==> src/rtl/fram_burst_ctl.sv <==
// Fast-RAM controller for the 68030: wait states, STERM FSM, BERR timeout.
// Define FRAM_BURST_EN to enable 68030 burst line fills (CBREQ/CBACK).
module fram_burst_ctl #(
    parameter int unsigned               FRAM_ADDR_BITS = 10,
    parameter logic [FRAM_ADDR_BITS-1:0] FRAM_BASE      = 10'h3FE,
    parameter int unsigned               WAIT_STATES    = 0,
    parameter int unsigned               BERR_TIMEOUT   = 64
) (
    input  logic        nRST,
    input  logic        DRAM_CLK,
    input  logic        nAS,
    input  logic        RnW,
    input  logic [1:0]  SIZ,
    input  logic [2:0]  FC,
    input  logic [31:0] ADDR,
    input  logic        CBREQ,
    output logic        CPU_CLK,
    output logic        STERM,
    output logic        CBACK,
    output logic        BERR,
    output logic        nFRAM_RD,
    output logic [3:0]  nFRAM_WR,
    output logic [1:0]  FRAM_A
);

    typedef enum logic [1:0] {S_IDLE, S_WAIT, S_TERM, S_DONE} state_t;

    localparam logic [2:0] WS = 3'(WAIT_STATES);
    localparam logic [7:0] BT = 8'(BERR_TIMEOUT);

    state_t     state, nxt;
    logic       ph;
    logic [2:0] wcnt;
    logic [1:0] beat, fa;
    logic       rd_q, burst;
    logic [3:0] wmask;
    logic [7:0] bcnt;
    logic       hit, more, ld, dec, adv;
    logic       unused_ok;

    // Write-enable mask, bit 3 = byte offset 0 (D31:24)
    function automatic logic [3:0] lane_mask(input logic [1:0] siz,
                                             input logic [1:0] off);
        logic [2:0] lo, hi;
        logic [3:0] m;
        lo = {1'b0, off};
        hi = lo + ((siz == 2'b00) ? 3'd4 : {1'b0, siz});
        m  = 4'b0000;
        for (int k = 0; k < 4; k++)
            m[3-k] = (3'(k) >= lo) && (3'(k) < hi);
        return m;
    endfunction

    assign hit = !nAS && (FC[1] ^ FC[0]) &&
                 (ADDR[31 -: FRAM_ADDR_BITS] == FRAM_BASE);
    assign more      = burst && CBREQ && (beat != 2'd3);
    assign CPU_CLK   = ph;
    assign BERR      = (bcnt == BT);
    assign unused_ok = ^{FC[2], ADDR};

    always_ff @(posedge DRAM_CLK or negedge nRST)
        if (!nRST) ph <= 1'b0;
        else       ph <= ~ph;

    always_ff @(posedge DRAM_CLK or negedge nRST)
        if (!nRST) state <= S_IDLE;
        else       state <= nxt;

    // nAS release aborts on any edge; everything else waits for CPU fall
    always_comb begin
        nxt = state;
        ld  = 1'b0;
        dec = 1'b0;
        adv = 1'b0;
        if (state != S_IDLE && nAS) begin
            nxt = S_IDLE;
        end else if (ph) begin
            unique case (state)
                S_IDLE: if (hit) begin
                    nxt = S_WAIT;
                    ld  = 1'b1;
                end
                S_WAIT: if (wcnt == 3'd0) nxt = S_TERM;
                        else              dec = 1'b1;
                S_TERM: if (more) begin
                    nxt = S_WAIT;
                    adv = 1'b1;
                end else begin
                    nxt = S_DONE;
                end
                S_DONE: nxt = S_DONE;
            endcase
        end
    end

    always_ff @(posedge DRAM_CLK or negedge nRST) begin
        if (!nRST) begin
            wcnt  <= '0;
            beat  <= '0;
            fa    <= '0;
            rd_q  <= 1'b0;
            wmask <= '0;
            burst <= 1'b0;
        end else if (ld) begin
            wcnt  <= WS;
            beat  <= 2'd0;
            fa    <= ADDR[3:2];
            rd_q  <= RnW;
            wmask <= lane_mask(SIZ, ADDR[1:0]);
`ifdef FRAM_BURST_EN
            burst <= CBREQ & RnW;
`else
            burst <= 1'b0;
`endif
        end else if (dec) begin
            wcnt <= wcnt - 3'd1;
        end else if (adv) begin
            wcnt <= WS;
            beat <= beat + 2'd1;
            fa   <= fa + 2'd1;
        end
    end

    always_comb begin
        STERM    = (state == S_TERM);
        CBACK    = 1'b0;
        nFRAM_RD = 1'b1;
        nFRAM_WR = 4'hF;
        FRAM_A   = (state == S_IDLE) ? ADDR[3:2] : fa;
        if (state == S_WAIT || state == S_TERM) begin
            if (rd_q) nFRAM_RD = 1'b0;
            else      nFRAM_WR = ~wmask;
`ifdef FRAM_BURST_EN
            CBACK = burst && (STERM || beat != 2'd0);
`endif
        end
    end

    always_ff @(posedge DRAM_CLK or negedge nRST)
        if (!nRST)                  bcnt <= '0;
        else if (nAS)               bcnt <= '0;
        else if (!ph && bcnt != BT) bcnt <= bcnt + 8'd1;

endmodule

==> config.mk <==
export PLATFORM = ihp-sg13g2
export DESIGN_NAME = fram_burst_ctl
export DESIGN_NICKNAME = d
export VERILOG_FILES = /design/src/rtl/fram_burst_ctl.sv
export SDC_FILE = /design/constraint.sdc
export NUM_CORES = 1
export LEC_CHECK = 0
export BUFFER_PORTS_ARGS = -buffer_cell sg13g2_buf_1
export CORE_MARGIN = 20
export CORE_UTILIZATION = 45
export DETAILED_ROUTE_END_ITERATION = 10
export HOLD_SLACK_MARGIN = 0.1
export PLACE_DENSITY = 0.73
export SETUP_SLACK_MARGIN = 0.5
export SLEW_MARGIN = 20
export SYNTH_ARGS = -nofsm -noshare
export SYNTH_HDL_FRONTEND = slang
export SYNTH_SLANG_ARGS = --single-unit
==> constraint.sdc <==
create_clock -name DRAM_CLK -period 1.4 [get_ports DRAM_CLK]
set_input_delay 0.14 -clock DRAM_CLK [delete_from_list [all_inputs] [get_ports DRAM_CLK]]
set_output_delay 0.14 -clock DRAM_CLK [all_outputs]
set_load 0.01 [all_outputs]
After elaboration in Yosys (flattened, before gate mapping)
Index checks and enable logic that the tools add are counted.
W data, S select, Z words.

storage, ports and cells
  flip-flop bits (word level) = 21
  input bits = 42
  output and inout bits = 11
  word-level logic and storage cells = 73

operators by class
  add/subtract/negate cells = 3
  order comparisons = 7
  equal/unequal tests = 9
  muxes and demuxes = 24
  bitwise logic cells = 3
  reductions and logical operators = 20

operators with widths
  cell                    number
  $mux W8                 2
  $mux W2                 6
  $eq A10 B10 Y1 const B  1
  $mux W1                 10
  $mux W3                 3
  $add A8 B1 Y8 const B   1
  $eq A8 B7 Y1 const B    1
  $mux W4                 2
  $ne A8 B7 Y1 const B    1
  $logic_and A1 B1 Y1     7
  $lt A1 B3 Y1 const A    2
  $lt A2 B3 Y1 const A    2
  $ne A3 B3 Y1 const B    2
  $pmux W2 S3             1
  $reduce_bool A2 Y1      3
  $eq A2 B2 Y1 const B    2
  $ge A1 B2 Y1 const A    2
  $logic_not A2 Y1        2
  $not A4 Y4              1
  $add A2 B3 Y3           1
  $logic_not A3 Y1        1
  $reduce_and A3 Y1       1
  $reduce_bool A3 Y1      1
  $sub A3 B1 Y3 const B   1
  other kinds (9)         10

Logic depth before layout (Yosys ltp)
Gate-level depths: netlist (run 1).

  depth in word-level cells = 9
  depth in mapped cells = 6
  depth with buffers taken out = 4

Worst setup path before layout (run 1)
No wires, ideal clock.

  kind = flip-flop to flip-flop
  from = reg ph (netlist: CPU_CLK)
  to = reg rd_q
  library setup time = 118 ps
  data arrival time = 926 ps
  required time = 1,282 ps
  slack = 356 ps
  cell stages (with the launch flop) = 7
  path buffers = 2
  clock period less this slack = 1,044 ps
  cell sequence = dfrbpq_1 -> buf_8 -> nor2b_2 -> nand4_1 -> or4_1 -> buf_4 -> mux2_1

between the ends
  word-level cells in the longest chain between the ends = 2

RTL lines
  item                      line  source
  start: declaration        32    logic ph;
  start signal: assignment  63    else ph <= ~ph;
  $mux W1                   77    end else if (ph) begin
  $mux W1                   75    if (state != S_IDLE && nAS) begin
  end signal: assignment    108   rd_q <= RnW;
  end: declaration          35    logic rd_q, burst;

No other way between the ends.
A chain may end at the register's enable or synchronous reset.

Final worst setup path (run 1)
  from = reg state[1]
  to = reg wmask[3]

between the ends
  word-level cells in the longest chain between the ends = 4
  elaborated cells between the ends (all ways) = 6
  classes of those cells = 3 x mux; 3 x reduce/logical

RTL lines
  item                      line  source
  start: declaration        31    state_t state, nxt;
  start signal: assignment  67    else state <= nxt;
  $logic_not A2 Y1          78    unique case (state)
  $mux W1                   78
  $mux W1                   77
  $mux W1 (*)               75
  end signal: assignment    109   wmask <= lane_mask(SIZ, ADDR[1:0]);
  end: declaration          36    logic [3:0] wmask;

Every way passes the cells marked *; elsewhere a longest branch is shown, timed or not.

==> results.toml, run 1 <==
[placement]
routabilityCongestion = 0.6264
io_buffers = 31
dpl_cell_area_sq_mm = 0.002234
dp_slack_ps = 210.9
dpl.hpwl_mm = 3.010

[routing]
first_iter_violations = 56
via_per_inst = 5.710
vias = 1005
drtPass1Iterations = 4
drcViolationCount = 0
routed_wirelength_mm = 4.173
ant_nets = 0
wl_per_cell_microns = 23.71

[setup_path]
r2r_cells = 5
r2r-end = "wmask[3]"
required_ps = 1480
crit_buf_inv = 1
critPathMaxStageDelay_ps = 240
worstPathMaxFanout = 5
r2r-start = "state[1]"
startpoint_type = "register"
path_class = "register to register"
slowest_stage = "or4_2"
critical_path.top_delay_family = "simple AND/OR/NAND/NOR gates"
cp-end-kind = "register"
critical_path_arrival_ps = 1100
r2r_setup_slack_ps = 380
worstPathCellList = "nor2_2 > nand4_1 > or4_2 > buf_4 > mux2_1"

[sta]
finalCritPeriodShare = 0.7293
worst_pin_slew_ps = 272.3
rsz0062_at_grt = "true"
slew_viol_final = 0
slew_headroom = 0.8914
clock_skew_ps = 8.289
finalCriticalPeriod_ps = 1021
finalSetupViolations = 0
drv_fanout = 0
worst_slack_ps = 378.9
hold_viol_final = 0
fmax_mhz = 979.4
setup_tns_ps = 0

[yosys]
synth_ff_type = "dfrbpq_1"
netlist.area_leader.share = 0.5150
ys_warn_count = 1
syn-num-nets = 155
syn_inst = 113
synth.avg_cell_area_sq_um = 17.68
synthSimpleGateAreaFrac = 0.2243
syn_area_sq_mm = 0.001998
synth_cell_types = 28
ys_seq_area_frac = 0.5150
yosys-mux-area-fraction = 0.08175
synth-compound-area-share = 0.06082
synth_xor_area_frac = 0.06540
synth_top_area_cell = "dfrbpq_1"
synth_comb_area_leader = "simple AND/OR/NAND/NOR gates"
synth_seq_cells = 21
synth.area.top_cells = "dfrbpq_1 52%, mux2_1 8.2%, xnor2_1 5.1%"

[clock_network]
cts_sinks = 21
cts_max_level = 2
cts_buffers = 5
clkTransAtPathRegs_ps = 70
cts_buffer_depth = 2
cts_tree = "built"
root_buffer = "buf_2"
clk_latency_ps = 200

[status]
status = "finished, final reports clean"

[grt]
grtUsageTotal = 0.05224
grt.overflow.total = 0
grt_start_max_net_pins = 9
grt_pass1_wl_mm = 6.220
antenna_found_initial = 0
grt_pass1_vias = 978

[worst_hold_path]
hold_start = "RnW"
hp-class = "input port to register"
whs_path_depth = 2
hold_end = "rd_q"

[die]
num_rows = 16
coreArea_sq_mm = 0.004006
ios = 53
die_area_sq_mm = 0.01137
die_height_microns = 106.6
tapCellCount = 0
start_util = 0.4986
die_x_microns = 106.6

[power_and_ir_drop]
peakVddDrop_mv = 2.257
leakage_nw = 100.6
power_per_cell_area_mw_per_mm2 = 422.1

[final_layout]
fin_area_sq_mm = 0.002600
layout_commonest_cell = "buf_1"
final_cell_mix = "42 x buf_1, 17 x buf_2, 15 x dfrbpq_1"
drive_gt1_frac = 0.2159
nNetsFinal = 217
diodes = 0
area_growth_pct = 30.15

[run]
max_cap_violations = 0
## repair_timing
action	in CTS	in global routing
hold endpoints to repair	0	1
hold buffers	0	1
setup buffers	13	9
pin swaps	6	9
resized for setup	19	9
setup endpoints to repair	25	26
## synth_stat cells (2+ instances only)
library cell	instances
nand2_1	8
or4_1	2
nor2b_1	2
nand4_1	4
o21ai_1	4
and2_1	2
a22oi_1	2
nand3_1	3
inv_1	7
buf_1	3
nor3_1	4
or2_1	3
nor4_1	4
nor2_1	12
xor2_1	2
mux2_1	9
or3_1	2
dfrbpq_1	21
a21oi_1	4
xnor2_1	7
## report_power, final
group | internal [mW] | total (mW) | switching (mW)
Clock | 0.0779 | 0.210 | 0.132
Sequential | 0.813 | 0.819 | 0.00567
Combinational | 0.0322 | 0.0683 | 0.0361
## per-stage QoR
| stage | total power [mW] | hold slack [ps] | std cells | utilization |
|---|---|---|---|---|
| 2_1_floorplan | 0.8589 | 237.0 | 113 | - |
| 3_3_place_gp | 0.8886 | 271.9 | 145 | 0.5575 |
| 3_5_place_dp | 0.8922 | 271.4 | 145 | 0.5575 |
| 4_1_cts | 1.096 | 108.3 | 166 | 0.6178 |
| 5_1_grt | 1.135 | 109.2 | 176 | 0.6490 |
| 6_report | 1.098 | 138.6 | 176 | 0.6490 |
## cell families after synthesis
group,Yosys count
AND/OR/NAND/NOR,49
multiplexers,9
flip-flops,21
buffers and inverters,12
other,1
XOR/XNOR,9
AO/OA/AOI/OAI,12
## final cells by class
class	count	area, sq um
fill	205	1406
sequential	21	1040
multi-input combinational	79	923.5
timing repair buffer	60	529.8
clock buffer	5	45.36
inverter	7	38.10
clock inverter	3	16.33
tie	1	7.258
## how the worst max path moves through the flow
stage,slack (ps),endpoint,cells past startpoint,start
finish,380,wmask[3],5,state[1]
global route,330,BERR,3,bcnt[2]
CTS,380,BERR,3,bcnt[1]
detailed placement,210,wcnt[2],5,state[0]
global placement,240,wcnt[2],5,state[0]
floorplan,380,rd_q,6,CPU_CLK
## per-layer routing
metal,wire length [microns],GRT usage,vias to the layer above
Metal5,0,0,-
Metal4,126,0,0
Metal3,1761,0.07375,29
Metal2,2286,0.1445,449
Metal1,-,-,527
## registers in the layout, summed over array words and instances (netlist names)
signal	cells
wmask	4
CPU_CLK	1
bcnt	8
state	2
fa	2
rd_q	1
wcnt	3
Note: power is estimated with default switching activity, not from simulation.
==> run 2, diff against run 1 <==
--- a/config.mk
+++ b/config.mk
@@ -5,9 +5,10 @@
 export SDC_FILE = /design/constraint.sdc
 export NUM_CORES = 1
 export LEC_CHECK = 0
+export ABC_AREA = 1
 export BUFFER_PORTS_ARGS = -buffer_cell sg13g2_buf_1
 export CORE_MARGIN = 20
-export CORE_UTILIZATION = 45
+export CORE_UTILIZATION = 44
 export DETAILED_ROUTE_END_ITERATION = 10
 export HOLD_SLACK_MARGIN = 0.1
 export PLACE_DENSITY = 0.73
==> constraint.sdc (replaced) <==
create_clock -name DRAM_CLK -period 0.9 [get_ports DRAM_CLK]
set_input_delay 0.09 -clock DRAM_CLK [delete_from_list [all_inputs] [get_ports DRAM_CLK]]
set_output_delay 0.09 -clock DRAM_CLK [all_outputs]
set_load 0.01 [all_outputs]
==> results.toml, run 2 <==
[status]
status = "finished, violations left"
violations = "setup timing"

[setup_path]
cp-end-kind = "register"
critical_path_arrival_ps = 1090
slowest_stage = "dfrbpq_2"
r2r_cells = 7
worstPathMaxFanout = 3
worstPathCellList = "inv_2 > nor2_2 > buf_2 > nand3_1 > buf_2 > o21ai_1 > a21oi_2"
critPathMaxStageDelay_ps = 220
required_ps = 990
path_class = "register to register"
cp_common_cell = "buf_2"
startpoint_type = "register"

[final_layout]
regArea_sq_mm = 0.001051
largest_reg_flops = 8
reg.largest.list = "bcnt (8), wmask (4), wcnt (3)"
top_register = "bcnt"
drive_gt1_frac = 0.3852
layout_commonest_cell = "buf_1"
diodes = 0
fin_area_sq_mm = 0.003104
nNetsFinal = 285
final_cell_mix = "53 x buf_1, 24 x buf_2, 22 x nand2_1"
multiInputGateArea_sq_mm = 0.001089
fillers = 229
stdcell_count = 244
area_growth_pct = 45.62

[power_and_ir_drop]
total_power_mw = 1.678
peakVddDrop_mv = 9.334
power_per_cell_area_mw_per_mm2 = 540.6
leakage_nw = 100.9

[yosys]
synth.area.top_cells = "dfrbpq_1 48%, nand2_1 10%, nor2_1 9.5%"
ys_warn_count = 1
yosysMostFrequentCell = "nand2_1"
synth_seq_cells = 21
synth_top_area_cell = "dfrbpq_1"
netlist.area_leader.share = 0.4826
synth_cell_types = 25
syn_area_sq_mm = 0.002132
syn_inst = 158
synth_ff_type = "dfrbpq_1"
synth.avg_cell_area_sq_um = 13.49
yosys-top-cells-count = "30 x nand2_1, 28 x nor2_1, 22 x inv_1"
ys_seq_area_frac = 0.4826
syn-num-nets = 200

[die]
ios = 53
die_area_sq_mm = 0.01201
coreArea_sq_mm = 0.004442
die_x_microns = 109.6
num_rows = 17
die_height_microns = 109.6
start_util = 0.4800
tapCellCount = 0

[routing]
drcViolationCount = 0
drtPass1Iterations = 4
wl_per_cell_microns = 20.55
routed_wirelength_mm = 5.014
route.metal4.wl_microns = 70
first_iter_violations = 63
via_per_inst = 5.238
vias = 1278
ant_nets = 0
metal2Wirelength_mm = 3.128
wl_metal3_mm = 1.815

[clock_network]
cts_tree = "built"
cts_buffers = 5
cts_sinks = 21
root_buffer = "buf_2"
cts_buffer_depth = 2
cts_max_level = 2
clk_latency_ps = 200
clkTransAtPathRegs_ps = 70

[placement]
routabilityCongestion = 0.5219
dpl.hpwl_mm = 3.289
dpl_cell_area_sq_mm = 0.002515
placed_cells = 198
io_buffers = 31

[grt]
grt.overflow.total = 0
grt_start_max_net_pins = 9
grt_pass1_wl_mm = 7.516
antenna_found_initial = 0
grtUsageTotal = 0.05604
grt_pass1_vias = 1216

[sta]
finalSetupViolations = 20
drv_fanout = 0
worst_slack_ps = -98.21
setup_tns_ps = -1038
worst_pin_slew_ps = 169.8
fmax_mhz = 1002
slew_viol_final = 0
hold_viol_final = 0
finalCritPeriodShare = 1.109
rsz0062_at_grt = "true"
slew_headroom = 0.9323
clock_skew_ps = 7.933
hold_slack_ps = 53.88
finalCriticalPeriod_ps = 998.2

[worst_hold_path]
whs_path_depth = 3
hp-class = "input port to register"

[run]
max_cap_violations = 0
[run 2: cell count changes in the layout (fill, tap and decap cells not counted), sizes merged, moves of 5 or more]
| cell | delta |
|---|---|
| nand2 | +24 |
| buf | +21 |
| nor2 | +18 |
| inv | +17 |
| o21ai | +10 |
| mux2 | -9 |
| nand3 | +7 |
| xnor2 | -5 |
[run 2: repair_timing]
item | CTS | global route
resized for setup | 39 | 21
setup endpoints to repair | 47 | 31
endpoints found under the hold margin | 3 | 3
pin swaps | 17 | 21
setup buffers | 24 | 14
[run 2: final timing paths]
path	from	slack (ps)	endpoint
min	RnW	50	rd_q
max reg2reg	state[0]	-100	wcnt[0]
max	state[0]	-100	wcnt[0]
min in group asynchronous	nRST	140	wmask[1]
min reg2reg	wmask[1]	300	wmask[1]
max in group asynchronous	nRST	580	bcnt[5]
[run 2: critical path, delay by kind of cell (launching register included)]
| family | cells | cell delay (ps) |
|---|---|---|
| AND/OR/NAND/NOR | 2 | 180 |
| buffers and inverters | 3 | 260 |
| flip-flops | 1 | 220 |
| AO/OA/AOI/OAI | 2 | 240 |
[run 2: power breakdown]
part	internal (mW)	total, mW	switching (mW)
Combinational	0.0427	0.0977	0.0549
Clock	0.121	0.328	0.207
Sequential	1.25	1.25	0.00557
[run 2: metrics by stage]
stage               setup WS [ps]  utilization
global placement            30.49       0.5662
CTS                        -89.43       0.6597
global route               -186.9       0.6989
detailed placement          2.024       0.5662
floorplan                   88.33            -
finish                     -98.21       0.6989
[run 2: cell families (layout without fill, tap and decap cells)]
| group | count (synthesis) | in the layout | share of synthesized area |
|---|---|---|---|
| AOI/OAI and AO/OA | 21 | 21 | 0.09106 |
| DFF | 21 | 21 | 0.4826 |
| buffers and inverters | 26 | 112 | 0.07319 |
| xor gates and xnor gates | 2 | 2 | 0.01362 |
| other | 1 | 1 | 0.003404 |
| and+or+nand+nor | 87 | 87 | 0.3362 |
[run 2: final cells by class]
type                            instances  area share
Clock inverter                          3    0.005260
Sequential cell                        21      0.3384
Multi-Input combinational cell        110      0.3507
Tie cell                                1    0.002338
Clock buffer                            5     0.01461
Inverter                               24     0.05143
Timing Repair Buffer                   80      0.2373
[run 2: metal layers]
metal / up-vias / global-route usage / part of all wire
Metal1: 683 / - / -
Metal2: 577 / 0.1556 / 0.62
Metal3: 18 / 0.07861 / 0.36
Metal4: 0 / 0 / 0.014
Metal5: - / 0 / 0
